==> config.mk <==
export PLATFORM = ihp-sg13g2
export DESIGN_NAME = datamem_arbiter_flat
export DESIGN_NICKNAME = d
export VERILOG_FILES = /design/src/rtl/datamem_arbiter_if.sv /design/src/rtl/datamem_arbiter.sv /design/src/flat_wrapper.sv
export SDC_FILE = /design/constraint.sdc
export NUM_CORES = 1
export LEC_CHECK = 0
export ABC_AREA = 0
export BUFFER_PORTS_ARGS = -buffer_cell sg13g2_buf_4
export CAP_MARGIN = 0
export CORE_ASPECT_RATIO = 0.7
export CORE_MARGIN = 20
export CORE_UTILIZATION = 38
export CTS_BUF_LIST = sg13g2_buf_2 sg13g2_buf_4 sg13g2_buf_8
export DETAILED_ROUTE_END_ITERATION = 8
export GPL_ROUTABILITY_DRIVEN = 0
export MAX_ROUTING_LAYER = Metal4
export PLACE_DENSITY_LB_ADDON = 0.15
export SLEW_MARGIN = 20
export SYNTH_ARGS = -nofsm -noshare
export SYNTH_HDL_FRONTEND = slang
export SYNTH_SLANG_ARGS = --single-unit
==> constraint.sdc <==
create_clock -name clk -period 3.42 [get_ports clk]
set_input_delay 0.171 -clock clk [delete_from_list [all_inputs] [get_ports clk]]
set_output_delay 0.171 -clock clk [all_outputs]
set_load 0.02 [all_outputs]
==> src/rtl/datamem_arbiter_if.sv <==
// datamem_arbiter_if: requester handshakes and data-memory port of datamem_arbiter.
interface datamem_arbiter_if #(
  parameter int ADDR_W = 64,
  parameter int DATA_W = 64
);
  logic req0, req1, we0, we1;
  logic [ADDR_W-1:0] addr0, addr1, mem_addr;
  logic [DATA_W-1:0] wdata0, wdata1, rdata, mem_wdata, mem_rdata;
  logic [3:0] size0, size1, mem_size;
  logic done0, done1, err0, err1, stall0, mem_re, mem_we;
  modport slave (
    input  req0, req1, we0, we1, addr0, addr1, wdata0, wdata1, size0, size1, mem_rdata,
    output done0, done1, err0, err1, rdata, stall0, mem_addr, mem_wdata, mem_size, mem_re, mem_we
  );
  modport master (
    output req0, req1, we0, we1, addr0, addr1, wdata0, wdata1, size0, size1, mem_rdata,
    input  done0, done1, err0, err1, rdata, stall0, mem_addr, mem_wdata, mem_size, mem_re, mem_we
  );
endinterface

==> src/rtl/datamem_arbiter.sv <==
// datamem_arbiter: round-robin sharing of the data memory port between the CPU (0) and loader (1).
// Define DATAMEM_ARB_CONFLICT_CNT_EN to add the saturating conflict_cnt output.
module datamem_arbiter #(
  parameter int ACCESS_CYCLES = 1,
  parameter int ADDR_W = 64,
  parameter int DATA_W = 64
) (
  input logic clk,
  input logic rst,
  datamem_arbiter_if.slave bus
`ifdef DATAMEM_ARB_CONFLICT_CNT_EN
  ,
  output logic [15:0] conflict_cnt
`endif
);
  typedef enum logic [1:0] {IDLE, BUSY, DONE} state_t;
  localparam logic [3:0] CYC_INIT = 4'(ACCESS_CYCLES - 1);
  state_t state_q, state_d;
  logic grant_q, grant_d, we_q, we_d, err_q, err_d;
  logic [3:0] cyc_q, cyc_d, size_q, size_d;
  logic [ADDR_W-1:0] addr_q, addr_d, sel_addr;
  logic [DATA_W-1:0] wdata_q, wdata_d, rdata_q, rdata_d;
  logic [3:0] sel_size;
  logic any_req, both_req, win, bad, done0, done1;
  assign any_req = bus.req0 | bus.req1;
  assign both_req = bus.req0 & bus.req1;
  assign win = both_req ? ~grant_q : bus.req1;
  assign sel_addr = win ? bus.addr1 : bus.addr0;
  assign sel_size = win ? bus.size1 : bus.size0;
  // Legal sizes are powers of two, so alignment reduces to a mask on the low address bits.
  assign bad = !(sel_size inside {4'd1, 4'd2, 4'd4, 4'd8}) || |(sel_addr[3:0] & (sel_size - 4'd1));
  always_comb begin
    state_d = state_q;
    grant_d = grant_q;
    we_d = we_q;
    err_d = err_q;
    cyc_d = cyc_q;
    size_d = size_q;
    addr_d = addr_q;
    wdata_d = wdata_q;
    rdata_d = rdata_q;
    unique case (state_q)
      IDLE: if (any_req) begin
        grant_d = win;
        we_d = win ? bus.we1 : bus.we0;
        addr_d = sel_addr;
        size_d = sel_size;
        wdata_d = win ? bus.wdata1 : bus.wdata0;
        cyc_d = CYC_INIT;
        err_d = bad;
        state_d = bad ? DONE : BUSY;
      end
      BUSY: if (cyc_q == 4'd0) begin
        state_d = DONE;
        rdata_d = we_q ? rdata_q : bus.mem_rdata;
      end else begin
        cyc_d = cyc_q - 4'd1;
      end
      DONE: state_d = IDLE;
      default: state_d = IDLE;
    endcase
  end
  always_ff @(posedge clk or negedge rst) begin
    if (!rst) begin
      state_q <= IDLE;
      grant_q <= 1'b1;
      we_q <= 1'b0;
      err_q <= 1'b0;
      cyc_q <= '0;
      size_q <= '0;
      addr_q <= '0;
      wdata_q <= '0;
      rdata_q <= '0;
    end else begin
      state_q <= state_d;
      grant_q <= grant_d;
      we_q <= we_d;
      err_q <= err_d;
      cyc_q <= cyc_d;
      size_q <= size_d;
      addr_q <= addr_d;
      wdata_q <= wdata_d;
      rdata_q <= rdata_d;
    end
  end
  assign done0 = state_q == DONE && !grant_q;
  assign done1 = state_q == DONE && grant_q;
  assign bus.done0 = done0;
  assign bus.done1 = done1;
  assign bus.err0 = done0 && err_q;
  assign bus.err1 = done1 && err_q;
  assign bus.rdata = rdata_q;
  assign bus.stall0 = bus.req0 & ~done0;
  assign bus.mem_addr = addr_q;
  assign bus.mem_wdata = wdata_q;
  assign bus.mem_size = size_q;
  assign bus.mem_re = state_q == BUSY && !we_q;
  assign bus.mem_we = state_q == BUSY && we_q && cyc_q == 4'd0;
`ifdef DATAMEM_ARB_CONFLICT_CNT_EN
  logic [15:0] conflict_cnt_q, conflict_cnt_d;
  always_comb begin
    conflict_cnt_d = (state_q == IDLE && both_req && conflict_cnt_q != 16'hFFFF) ? conflict_cnt_q + 16'd1 : conflict_cnt_q;
  end
  always_ff @(posedge clk or negedge rst) begin
    if (!rst) conflict_cnt_q <= '0;
    else conflict_cnt_q <= conflict_cnt_d;
  end
  assign conflict_cnt = conflict_cnt_q;
`endif
endmodule
==> src/flat_wrapper.sv <==
// flat-port wrapper written by rule: the top's interface ports become plain ports
module datamem_arbiter_flat 
#(
  parameter int ACCESS_CYCLES = 1,
  parameter int ADDR_W = 64,
  parameter int DATA_W = 64
)
  (clk, rst, bus_req0, bus_req1, bus_we0, bus_we1, bus_addr0, bus_addr1, bus_wdata0, bus_wdata1, bus_size0, bus_size1, bus_mem_rdata, bus_done0, bus_done1, bus_err0, bus_err1, bus_rdata, bus_stall0, bus_mem_addr, bus_mem_wdata, bus_mem_size, bus_mem_re, bus_mem_we);
  datamem_arbiter_if #(.ADDR_W(ADDR_W), .DATA_W(DATA_W)) bus_i ();
  input logic clk;
  input logic rst;
  input wire logic [$bits(bus_i.req0)-1:0] bus_req0;
  input wire logic [$bits(bus_i.req1)-1:0] bus_req1;
  input wire logic [$bits(bus_i.we0)-1:0] bus_we0;
  input wire logic [$bits(bus_i.we1)-1:0] bus_we1;
  input wire logic [$bits(bus_i.addr0)-1:0] bus_addr0;
  input wire logic [$bits(bus_i.addr1)-1:0] bus_addr1;
  input wire logic [$bits(bus_i.wdata0)-1:0] bus_wdata0;
  input wire logic [$bits(bus_i.wdata1)-1:0] bus_wdata1;
  input wire logic [$bits(bus_i.size0)-1:0] bus_size0;
  input wire logic [$bits(bus_i.size1)-1:0] bus_size1;
  input wire logic [$bits(bus_i.mem_rdata)-1:0] bus_mem_rdata;
  output wire logic [$bits(bus_i.done0)-1:0] bus_done0;
  output wire logic [$bits(bus_i.done1)-1:0] bus_done1;
  output wire logic [$bits(bus_i.err0)-1:0] bus_err0;
  output wire logic [$bits(bus_i.err1)-1:0] bus_err1;
  output wire logic [$bits(bus_i.rdata)-1:0] bus_rdata;
  output wire logic [$bits(bus_i.stall0)-1:0] bus_stall0;
  output wire logic [$bits(bus_i.mem_addr)-1:0] bus_mem_addr;
  output wire logic [$bits(bus_i.mem_wdata)-1:0] bus_mem_wdata;
  output wire logic [$bits(bus_i.mem_size)-1:0] bus_mem_size;
  output wire logic [$bits(bus_i.mem_re)-1:0] bus_mem_re;
  output wire logic [$bits(bus_i.mem_we)-1:0] bus_mem_we;
  assign bus_i.req0 = bus_req0;
  assign bus_i.req1 = bus_req1;
  assign bus_i.we0 = bus_we0;
  assign bus_i.we1 = bus_we1;
  assign bus_i.addr0 = bus_addr0;
  assign bus_i.addr1 = bus_addr1;
  assign bus_i.wdata0 = bus_wdata0;
  assign bus_i.wdata1 = bus_wdata1;
  assign bus_i.size0 = bus_size0;
  assign bus_i.size1 = bus_size1;
  assign bus_i.mem_rdata = bus_mem_rdata;
  assign bus_done0 = bus_i.done0;
  assign bus_done1 = bus_i.done1;
  assign bus_err0 = bus_i.err0;
  assign bus_err1 = bus_i.err1;
  assign bus_rdata = bus_i.rdata;
  assign bus_stall0 = bus_i.stall0;
  assign bus_mem_addr = bus_i.mem_addr;
  assign bus_mem_wdata = bus_i.mem_wdata;
  assign bus_mem_size = bus_i.mem_size;
  assign bus_mem_re = bus_i.mem_re;
  assign bus_mem_we = bus_i.mem_we;
  datamem_arbiter #(.ACCESS_CYCLES(ACCESS_CYCLES), .ADDR_W(ADDR_W), .DATA_W(DATA_W)) u_core (.clk(clk), .rst(rst), .bus(bus_i));
endmodule
---- Yosys cells after proc, flatten, opt, wreduce, memory -nomap -nowiden ----
Index checks and enable logic that the tools add are counted.
operators by class
  reductions and logical operators ........ 20
  eq/ne operators ......................... 9
  add/sub/neg operators ................... 2
  bitwise operators ....................... 7
  multiplexer cells ....................... 12
operator list
  cell                   count
  $mux W64               2
  $mux W4                3
  $pmux W4 S2            1
  $sub A4 B1 Y4 const B  2
  $logic_and A1 B1 Y1    7
  $mux W2                3
  $reduce_and A3 Y1      2
  $and A4 B4 Y4          1
  $eq A4 B1 Y1 const B   1
  $eq A4 B2 Y1 const B   1
  $eq A4 B3 Y1 const B   1
  $eq A4 B4 Y1 const B   1
  $logic_not A4 Y1       1
  $ne A2 B1 Y1 const B   2
  $pmux W2 S2            1
  $reduce_and A2 Y1      2
  $reduce_bool A4 Y1     1
  $reduce_or A4 Y1       1
  $logic_not A1 Y1       3
  $not A1 Y1             3
  $and A1 B1 Y1          2
  $eq A2 B1 Y1 const B   1
  $eq A2 B2 Y1 const B   1
  $logic_not A2 Y1       1
  5 further kinds        6
word-level totals
  output and inout port bits .............. 203
  flip-flop bits (word level) ............. 205
  input bits .............................. 334

---- Depth between registers and ports, before layout ----
Gate-level depths: netlist (run 1).
  depth after elaboration ................. 10
  depth in mapped cells ................... 8

---- Least setup slack after synthesis (run 1) ----
Ideal clock, no wire load.
  path type ............................... reg2reg
  start ................................... register u_core.cyc_q[0]
  end ..................................... register u_core.rdata_q[0], in the netlist u_core.bus.rdata[0]
  required time ........................... 3.298 ns
  slack ................................... 2.326 ns
  period minus slack after synthesis ...... 1.094 ns
  arrival time ............................ 0.972 ns
  cell stages (with the launch flop) ...... 7
  setup time .............................. 0.122 ns
  cell sequence ........................... dfrbpq_1 -> nor4_2 -> nor2b_2 -> nor2b_2 -> buf_16 -> buf_16 -> mux2_1
between the ends
  longest elaborated chain between the ends .. 2
ends and longest elaborated chain
  item                         line                   source
  from (decl)                  datamem_arbiter.sv:20  logic [3:0] cyc_q, cyc_d, size_q, size_d;
  from (signal assigned)       datamem_arbiter.sv:79  cyc_q <= cyc_d;
  $logic_not A4 Y1             datamem_arbiter.sv:53  BUSY: if (cyc_q == 4'd0) begin
  $reduce_and A3 Y1 (no line)  --
  to (signal assigned)         datamem_arbiter.sv:83  rdata_q <= rdata_d;
  to (decl)                    datamem_arbiter.sv:22  logic [DATA_W-1:0] wdata_q, wdata_d, rdata_q, rdata_d;
No other way between the ends.
A chain may end at the register's enable or synchronous reset.

---- Worst setup path after layout (run 1) ----
  start ................................... register u_core.cyc_q[0]
  end ..................................... register u_core.rdata_q[32], in the netlist u_core.bus.rdata[32]
The elaborated chain is that of the path after synthesis.

==> results of run 1 <==
[flip-flops by register name, indices dropped and copies added, names as in the netlist]
name and count:
u_core.bus.mem_size 4, u_core.state_q 2, u_core.we_q 1, u_core.grant_q 1
u_core.err_q 1, u_core.bus.mem_wdata 64, u_core.bus.rdata 64, u_core.bus.mem_addr 64
u_core.cyc_q 4
[area by class of cell]
class                      instances  area, um^2  area share (%)
clock buffer                      34       802.0           3.094
inverter                           4       21.77         0.08399
multi-input combinational        653        6332           24.43
sequential                       205       10040           38.74
timing repair buffer             666        8725           33.66
[layer usage]
| metal | vias up | share of wire [%] |
|---|---|---|
| Metal5 | - | 0 |
| Metal4 | 0 | 0.32 |
| Metal3 | 40 | 47 |
| Metal2 | 3827 | 53 |
| Metal1 | 4585 | - |
[layout by cell type (no fill, tap or decap)]
cell	netlist	layout
or2_2	2	2
and2_1	138	138
buf_8	2	34
a22oi_1	1	1
nor2b_2	2	2
a21oi_1	134	134
nor3_1	5	5
nand2_1	134	134
nor4_2	1	1
and3_1	2	2
nor2b_1	6	6
nor2_1	12	12
nand2b_1	3	3
nor4_1	3	3
buf_4	9	536
inv_1	4	4
buf_1	14	129
dfrbpq_1	205	205
mux2_1	64	64
buf_2	36	1
o21ai_1	137	137
nand3_1	3	3
a221oi_1	2	2
mux2_2	4	4
[worst paths after layout]
path | cells past startpoint | endpoint | slack [ns] | startpoint
min in group asynchronous | 2 | u_core.bus.mem_addr[60]$_DFFE_PN0P_ | 0.27 | rst
max in group asynchronous | 6 | u_core.grant_q$_DFFE_PN1P_ | 2.27 | rst
worst max-delay path | 7 | u_core.bus.rdata[32]$_DFFE_PN0P_ | 1.55 | u_core.cyc_q[0]$_DFFE_PN0P_
worst max register to register | 7 | u_core.bus.rdata[32]$_DFFE_PN0P_ | 1.55 | u_core.cyc_q[0]$_DFFE_PN0P_
worst min-delay path | 2 | u_core.bus.rdata[17]$_DFFE_PN0P_ | 0.1 | bus_mem_rdata[17]
worst min register to register | 2 | u_core.bus.mem_wdata[39]$_DFFE_PN0P_ | 0.29 | u_core.bus.mem_wdata[39]$_DFFE_PN0P_
[per-stage QoR]
step,std cells,hold WS [ns],area [um^2]
final,1562,0.09826,25920
after global routing,1562,0.05945,25920
after CTS,1562,0.06955,25920
after detailed placement,1528,0.2785,25120
after global placement,1528,0.2744,25120
after floorplan,930,0.2680,17320
[critical path: cells and delay by family, from the launching register on]
family        cells  cell delay [ns]
flops             1             0.23
mux               1             0.21
buf+inv           3             0.71
simple gates      3             0.61
[power groups by stage]
stage	clock network [mW]	registers, mW	logic (mW)
after global placement	0	5.09	3.38
final	1.31	5.07	3.36
after floorplan	0	5.60	0.915
after detailed placement	0	5.10	3.40
after global routing	1.43	5.16	3.60
after CTS	1.34	5.08	3.40
[cells by family after synthesis]
| kind of cell | Yosys count | synth area share [%] |
|---|---|---|
| AND/OR/NAND/NOR | 311 | 14.97 |
| AO/OA/AOI/OAI | 274 | 14.42 |
| flip-flops | 205 | 57.98 |
| buffers and inverters | 72 | 5.458 |
| multiplexers | 68 | 7.165 |
==> impl_metrics.yaml, run 1 <==
clocking:
  cts_made_buffers: 31
  htreeDepth: 2
  post-cts-setup-buffers: 0
  clk_path_buf_depth: 3
  cts_resized: 0
  clk_pin_slew_worst_paths_ns: 0.03
  clkLatencyLatePin_ns: 0.26
  cts_hold_buf: 0
  clock-root-buffer: "buf_8"
  cts_tree: "built"
  clock_sinks: 205
setup_path:
  path_class: "flop to flop"
  cp_common_cell: "buf_1"
  path_cells: "nor4_2 -> nor2b_2 -> nor2b_2 -> buf_1 -> buf_1 -> buf_1 -> mux2_1"
  cp.arrival_ns: 2.01
  critPathCaptureType: "flop"
  path_max_fanout: 8
  critPathLaunchType: "flop"
  crit_path_max_incr_delay_ns: 0.27
  critPathRequiredTime_ns: 3.56
  crit_path_top_delay_cell: "nor2b_2"
sta:
  relSlewSlack_pct: 89.29
  hold_viol_final: 0
  grt_setup_unrepaired: "no"
  setup_viol: 0
  finalWorstSetupSlack_ns: 1.551
  fin_crit_sh_pct: 54.65
  drv_fanout: 0
  tns_ns: 0
  drv_slew: 0
  fmax_mhz: 535.0
  fin_skew_ns: 0.007083
  finalCriticalPeriod_ns: 1.869
  worst_pin_slew_ns: 0.2685
place:
  dpl.hpwl_mm: 43.72
  port_buffers: 536
  pre_cts_slack_ns: 1.502
die:
  taps: 0
  fp-row-count: 46
  io_pins: 537
  core_um2: 44320
  start_util_pct: 39.08
  die_h_um: 218.6
  die_x_um: 295.2
  dieArea_um2: 64530
drt:
  route.detailed.drc: 0
  drt_wl_total_mm: 50.29
  ant_nets: 0
  dr_total_vias: 8452
  drt_iter0_drc: 330
  vias_per_cell: 5.411
  wl_metal3_mm: 23.54
  wire_per_inst_um: 32.20
  drt_pass1_iterations: 5
  wl_metal2_mm: 26.59
  wl_metal4_um: 161
grt:
  grt_pass1_wl_mm: 71.84
  grt_max_degree: 9
  metal4_usage_pct: 0
  busiest_layer: "Metal2"
  antenna_found_initial: 0
  grtUsageTotal_pct: 13.55
  grt-ovfl-total: 0
  first_global_vias: 9397
  grtUsagemetal3_pct: 16.69
  metal2_usage_pct: 23.18
power:
  p_leak_nw: 1386
  seqPwrFrac_pct: 52.0
  vdd_drop_max_mv: 11.83
  intPower_mw: 7.080
  power_mw: 9.743
  pwr-share-clk_pct: 13.5
  pwr_density_cell_nw_per_um2: 375.8
  pwr-share-comb_pct: 34.5
  switchingPower_mw: 2.661
  sw_frac_of_total_pct: 27.31
synthesis:
  synth.avg_cell_area_um2: 18.62
  synth-seq-cells: 205
  synthTopCellsByCount: "dfrbpq_1 (205), and2_1 (138), o21ai_1 (137)"
  yosysTopAreaCellShare_pct: 57.98
  synth_warnings: 1
  syn-instance-count: 930
  yosysMostFrequentCell: "dfrbpq_1"
  synth_cell_types: 25
  ys_top_cells_by_area: "dfrbpq_1 (58%), and2_1 (7.2%), o21ai_1 (7.2%)"
  yosysTopAreaCell: "dfrbpq_1"
  syn_nets: 1264
  synth_area_um2: 17320
  yosysSeqAreaShare_pct: 57.98
  ys.flop_type: "dfrbpq_1"
job:
  maxCapViolCount: 0
finish:
  nets: 1895
  fill_cells: 2303
  diodes: 0
  postLayoutCoreUtil_pct: 58.50
  area_growth_pct: 49.67
  final_layout_size_suffix_gt1_share_pct: 37.13
outcome:
  status: "finished clean"
hold_path:
  min_path_type: "input port to flop"
No activity file was read; power rests on OpenSTA's default activity.
==> run 2: changes to the inputs <==
--- a/config.mk
+++ b/config.mk
@@ -5,7 +5,7 @@
 export SDC_FILE = /design/constraint.sdc
 export NUM_CORES = 1
 export LEC_CHECK = 0
-export ABC_AREA = 0
+export ABC_AREA = 1
 export BUFFER_PORTS_ARGS = -buffer_cell sg13g2_buf_4
 export CAP_MARGIN = 0
 export CORE_ASPECT_RATIO = 0.7
==> constraint.sdc (replaced) <==
create_clock -name clk -period 1.5 [get_ports clk]
set_input_delay 0.075 -clock clk [delete_from_list [all_inputs] [get_ports clk]]
set_output_delay 0.075 -clock clk [all_outputs]
set_load 0.02 [all_outputs]
==> impl_metrics.yaml, run 2 <==
outcome:
  status: "finished clean"
clocking:
  cts_tree: "built"
  clk_pin_slew_worst_paths_ns: 0.04
  htreeDepth: 2
  clock_sinks: 205
  clock-root-buffer: "buf_8"
  clkLatencyLatePin_ns: 0.27
  clk_path_buf_depth: 3
  cts_made_buffers: 31
sta:
  drv_slew: 0
  fin_skew_ns: 0.006996
  drv_fanout: 0
  finalWorstSetupSlack_ns: 0.07132
  holdWs_ns: 0.02078
  finalCriticalPeriod_ns: 1.429
  worst_pin_slew_ns: 0.2558
  fin_crit_sh_pct: 95.25
  relSlewSlack_pct: 89.80
  fmax_mhz: 699.9
  setup_viol: 0
  hold_viol_final: 0
grt:
  antenna_found_initial: 0
  grt-ovfl-total: 0
  first_global_vias: 10880
  grtUsageTotal_pct: 16.71
  grt_max_degree: 9
  grt_pass1_wl_mm: 87.13
finish:
  postLayoutCoreUtil_pct: 68.55
  nets: 2161
  design_area_um2: 30040
  mostFrequentLayoutCells: "buf_4 (544), dlygate4sd3_1 (230), dfrbpq_1 (205)"
  final_layout_size_suffix_gt1_share_pct: 34.74
  diodes: 0
  area_growth_pct: 76.96
  final_common_cell: "buf_4"
synthesis:
  yosysMostFrequentCell: "dfrbpq_1"
  synth_warnings: 1
  synth_area_um2: 16970
  ys.flop_type: "dfrbpq_1"
  synthTopCellsByCount: "dfrbpq_1 (205), inv_1 (145), nand2_1 (145)"
  syn-instance-count: 942
  ys_top_cells_by_area: "dfrbpq_1 (59%), a22oi_1 (8.1%), a21oi_1 (7.1%)"
  synth_cell_types: 25
  yosysTopAreaCellShare_pct: 59.18
  synth-seq-cells: 205
  yosysTopAreaCell: "dfrbpq_1"
  yosysSeqAreaShare_pct: 59.18
  synth.avg_cell_area_um2: 18.02
  syn_nets: 1276
power:
  pwr-share-comb_pct: 38.4
  p_leak_nw: 1200
  vdd_drop_max_mv: 9.610
  seqPwrFrac_pct: 48.7
  switchingPower_mw: 6.979
  intPower_mw: 16.97
  pwr_density_cell_nw_per_um2: 797.3
  sw_frac_of_total_pct: 29.14
  pwr-share-clk_pct: 12.9
die:
  fp-row-count: 46
  taps: 0
  io_pins: 537
  core_um2: 43820
  start_util_pct: 38.74
  dieArea_um2: 63450
  die_h_um: 216.8
  die_x_um: 292.6
drt:
  wl_metal2_mm: 31.75
  dr_total_vias: 10120
  ant_nets: 0
  route.detailed.drc: 0
  wl_metal3_mm: 27.70
  drt_pass1_iterations: 4
  drt_iter0_drc: 536
  wire_per_inst_um: 33.40
  vias_per_cell: 5.533
  drt_wl_total_mm: 61.06
  wl_metal4_mm: 1.613
setup_path:
  r2r_slack_ns: 0.07
  critPathRequiredTime_ns: 1.65
  crit_path_top_delay_cell: "dlygate4sd3_1"
  path_class: "flop to flop"
  cp.arrival_ns: 1.58
  crit_path_max_incr_delay_ns: 0.39
  path_cells: "nor2_1 -> o21ai_1 -> buf_4 -> buf_4 -> buf_8 -> buf_2 -> a21oi_2 -> a22oi_1 -> dlygate4sd3_1"
  critPathCaptureType: "flop"
  path_max_fanout: 8
  worst_r2r_endpoint: "u_core.bus.mem_wdata[51]$_DFFE_PN0P_"
  path_delay_family: "buffers and inverters"
  r2r_cells: 9
  path_buf_inv: 5
  timing.rr.start: "u_core.state_q[0]$_DFFE_PN0P_"
  cp_common_cell: "buf_4"
  critPathLaunchType: "flop"
place:
  dpl.hpwl_mm: 45.57
  port_buffers: 536
  pre_cts_slack_ns: 0.1300
  dpl_cell_area_um2: 25410
hold_path:
  whs_path_depth: 3
  hold_start: "bus_addr0[19]"
  min_path_type: "input port to flop"
  hold_path_end: "u_core.bus.mem_addr[19]$_DFFE_PN0P_"
job:
  maxCapViolCount: 0
-- run 2: changes by cell type after synthesis, moves of 6 or more --
cell and change:
buf_16 -6, inv_1 +141, nand2_2 +7, and2_1 -136
o21ai_1 -128, buf_8 +7, a22oi_1 +125, nand2_1 +11
-- run 2: logic make-up (layout without fill, tap and decap cells) --
logic type,Yosys count,count (layout),share of synthesized area (%)
AOI/OAI and AO/OA,268,268,15.65
xor gates and xnor gates,1,1,0.08554
buffers and inverters,215,1101,9.506
DFF,205,205,59.18
muxes,66,66,7.057
and+or+nand+nor,187,187,8.522
-- run 2: area by class of cell --
| type | instances | area [um^2] |
|---|---|---|
| Clock buffer | 34 | 802.0 |
| Multi-Input combinational cell | 522 | 5323 |
| Timing Repair Buffer | 919 | 13050 |
| Inverter | 148 | 820.1 |
| Fill cell | 1930 | 13780 |
| Sequential cell | 205 | 10040 |
-- run 2: routing by layer --
layer   up-vias  part of all wire, %  global-route usage (%)
Metal3      228                   45                   19.65
Metal1     5099                    -                       -
Metal2     4788                   52                   29.35
Metal5        -                    0                       -
Metal4        0                  2.6                  0.3637
-- run 2: timing repair --
item / 4_1_cts / 5_1_grt
hold buffers: 226 / 4
gates resized for setup: 0 / 11
endpoints found under the hold margin: 190 / 4
setup buffers: 0 / 1
endpoints found under the setup margin: 0 / 7
-- run 2: worst max path at each step --
stage	slack, ns	from	to	depth (start not counted)
6_report	0.07	u_core.state_q[0]$_DFFE_PN0P_	u_core.bus.mem_wdata[51]$_DFFE_PN0P_	9
5_1_grt	-0.007	u_core.state_q[0]$_DFFE_PN0P_	u_core.bus.mem_wdata[51]$_DFFE_PN0P_	9
4_1_cts	0.01	u_core.state_q[0]$_DFFE_PN0P_	u_core.bus.mem_wdata[41]$_DFFE_PN0P_	8
3_5_place_dp	0.13	u_core.state_q[0]$_DFFE_PN0P_	u_core.bus.rdata[20]$_DFFE_PN0P_	8
3_3_place_gp	0.17	u_core.state_q[0]$_DFFE_PN0P_	u_core.bus.rdata[23]$_DFFE_PN0P_	8
2_1_floorplan	0.36	u_core.state_q[0]$_DFFE_PN0P_	u_core.bus.rdata[0]$_DFFE_PN0P_	8
-- run 2: worst reg2reg max path, stage by stage (launching register included) --
cell and delay [ns]:
dfrbpq_1 0.20, nor2_1 0.05, o21ai_1 0.05, buf_4 0.13
buf_4 0.13, buf_8 0.10, buf_2 0.13, a21oi_2 0.06
a22oi_1 0.08, dlygate4sd3_1 0.39
-- run 2: power by group through the flow --
stage	sequential, mW	combinational [mW]	clock [mW]
after detailed placement	11.6	8.54	0
after global placement	11.6	8.44	0
after CTS	11.6	9.02	3.09
after global routing	11.8	9.82	3.32
after floorplan	12.8	2.52	0
final	11.7	9.20	3.08
-- run 2: stage by stage --
step | TNS [ns] | power, mW | instances
4_1_cts | 0 | 23.71 | 1823
3_5_place_dp | 0 | 20.17 | 1563
3_3_place_gp | 0 | 20.08 | 1563
2_1_floorplan | 0 | 15.27 | 942
5_1_grt | -0.007453 | 24.97 | 1828
6_report | 0 | 23.95 | 1828
==> run 3: changes to the inputs <==
--- a/config.mk
+++ b/config.mk
@@ -15,7 +15,7 @@
 export DETAILED_ROUTE_END_ITERATION = 8
 export GPL_ROUTABILITY_DRIVEN = 0
 export MAX_ROUTING_LAYER = Metal4
-export PLACE_DENSITY_LB_ADDON = 0.15
+export PLACE_DENSITY_LB_ADDON = 0.12
 export SLEW_MARGIN = 20
 export SYNTH_ARGS = -nofsm -noshare
 export SYNTH_HDL_FRONTEND = slang
==> impl_metrics.yaml, run 3 (synthesis results as in run 2) <==
sta:
  worst_pin_slew_ns: 0.2511
  grt_setup_unrepaired: "yes"
  relSlewSlack_pct: 89.99
  fin_crit_sh_pct: 93.87
  drv_slew: 0
  holdWs_ns: 0.01777
  fin_skew_ns: 0.008979
  drv_fanout: 0
  setup_viol: 0
  fmax_mhz: 710.2
  hold_viol_final: 0
  finalCriticalPeriod_ns: 1.408
  tns_ns: 0
clocking:
  clock_sinks: 205
  cts_tree: "built"
  clk_path_buf_depth: 3
  cts_made_buffers: 31
  clkLatencyLatePin_ns: 0.27
  clk_pin_slew_worst_paths_ns: 0.04
  clock-root-buffer: "buf_8"
  htreeDepth: 2
finish:
  design_area_um2: 29630
  area_growth_pct: 74.58
  final_layout_size_suffix_gt1_share_pct: 33.79
  final_common_cell: "buf_4"
  seqCellArea_um2: 10040
  multi_input_area_um2: 5318
  mostFrequentLayoutCells: "buf_4 (540), dlygate4sd3_1 (220), dfrbpq_1 (204)"
  stdcell_count: 1829
  fill_cells: 1946
  nets: 2162
  diodes: 0
power:
  power_mw: 23.49
  p_leak_nw: 1213
  pwr_density_cell_nw_per_um2: 792.7
  vdd_drop_max_mv: 21.15
drt:
  dr_total_vias: 9922
  ant_nets: 0
  route.detailed.drc: 0
  drt_iter0_drc: 444
  drt_pass1_iterations: 4
  vias_per_cell: 5.425
  wire_per_inst_um: 32.31
  drt_wl_total_mm: 59.10
setup_path:
  cp.arrival_ns: 1.56
  worst_r2r_endpoint: "u_core.bus.mem_wdata[53]$_DFFE_PN0P_"
  crit_path_max_incr_delay_ns: 0.39
  timing.rr.start: "u_core.state_q[0]$_DFFE_PN0P_"
  cp_common_cell: "buf_1"
  r2r_cells: 8
  path_max_fanout: 7
  path_class: "flop to flop"
  critPathLaunchType: "flop"
  crit_path_top_delay_cell: "dlygate4sd3_1"
  critPathRequiredTime_ns: 1.65
  r2r_slack_ns: 0.09
  critPathCaptureType: "flop"
  path_cells: "nor2_1 -> o21ai_1 -> buf_1 -> buf_2 -> buf_1 -> a21oi_1 -> a22oi_1 -> dlygate4sd3_1"
grt:
  grtUsageTotal_pct: 16.23
  grt-ovfl-total: 0
  first_global_vias: 10670
  grt_max_degree: 9
  antenna_found_initial: 0
  grt_pass1_wl_mm: 84.41
die:
  taps: 0
  die_h_um: 216.8
  dieArea_um2: 63450
  io_pins: 537
  fp-row-count: 46
  core_um2: 43820
  die_x_um: 292.6
  start_util_pct: 38.74
hold_path:
  whs_path_depth: 3
  min_path_type: "input port to flop"
  hold_path_end: "u_core.bus.mem_addr[12]$_DFFE_PN0P_"
  hold_start: "bus_addr0[12]"
place:
  port_buffers: 536
  dpl_cell_area_um2: 25200
  dpl.hpwl_mm: 46.15
  placed_cells: 1572
outcome:
  status: "finished clean"
job:
  maxCapViolCount: 0
## run 3: cell types whose count changed in the layout (fill, tap and decap cells not counted), sizes merged
| cell | delta |
|---|---|
| dlygate4sd3 | -10 |
| buf | +11 |
## run 3: worst max path at each step
stage / start / endpoint / slack [ns] / depth (start not counted)
2_1_floorplan: u_core.state_q[0]$_DFFE_PN0P_ / u_core.bus.rdata[0]$_DFFE_PN0P_ / 0.36 / 8
3_3_place_gp: u_core.state_q[0]$_DFFE_PN0P_ / u_core.bus.rdata[17]$_DFFE_PN0P_ / 0.16 / 8
3_5_place_dp: u_core.state_q[0]$_DFFE_PN0P_ / u_core.bus.rdata[56]$_DFFE_PN0P_ / 0.12 / 8
4_1_cts: u_core.grant_q$_DFFE_PN1P_ / u_core.bus.mem_wdata[53]$_DFFE_PN0P_ / 0.02 / 9
5_1_grt: u_core.state_q[0]$_DFFE_PN0P_ / u_core.bus.rdata[56]$_DFFE_PN0P_ / -0.01 / 8
6_report: u_core.state_q[0]$_DFFE_PN0P_ / u_core.bus.mem_wdata[53]$_DFFE_PN0P_ / 0.09 / 8
## run 3: metrics by stage
step                worst slack [ns]  util, %
finish                       0.09202    67.63
CTS                          0.01990    67.33
floorplan                     0.3597        -
global placement              0.1648    57.52
global route                -0.01247    67.63
detailed placement            0.1214    57.52
## run 3: report_power, final
group,internal (mW),switching [mW]
logic,4.37,4.46
clock network,1.67,1.38
registers,10.7,0.916
## run 3: layout make-up
cell class | count | share of cell area (%)
inverters | 148 | 2.749
repair buffers | 920 | 42.70
multi-input cells | 522 | 17.95
flip-flops and latches | 205 | 33.90
clock buffers | 34 | 2.706
## run 3: repair_timing
action                                 4_1_cts  5_1_grt
setup endpoints to repair                    0       12
endpoints found under the hold margin      187        6
hold buffers                               214        6
setup buffers                                0        3
resized for setup                            0        5
## run 3: per-layer routing
metal	GRT usage, %	wire, um
Metal2	27.47	29580
Metal3	19.76	27860
Metal4	0.5456	1659
Metal5	-	0
## run 3: critical path: cells and delay by family, from the launching register on
family,cells,cell delay [ns]
flops,1,0.20
simple gates,1,0.09
buf+inv,4,0.76
compound gates,3,0.25
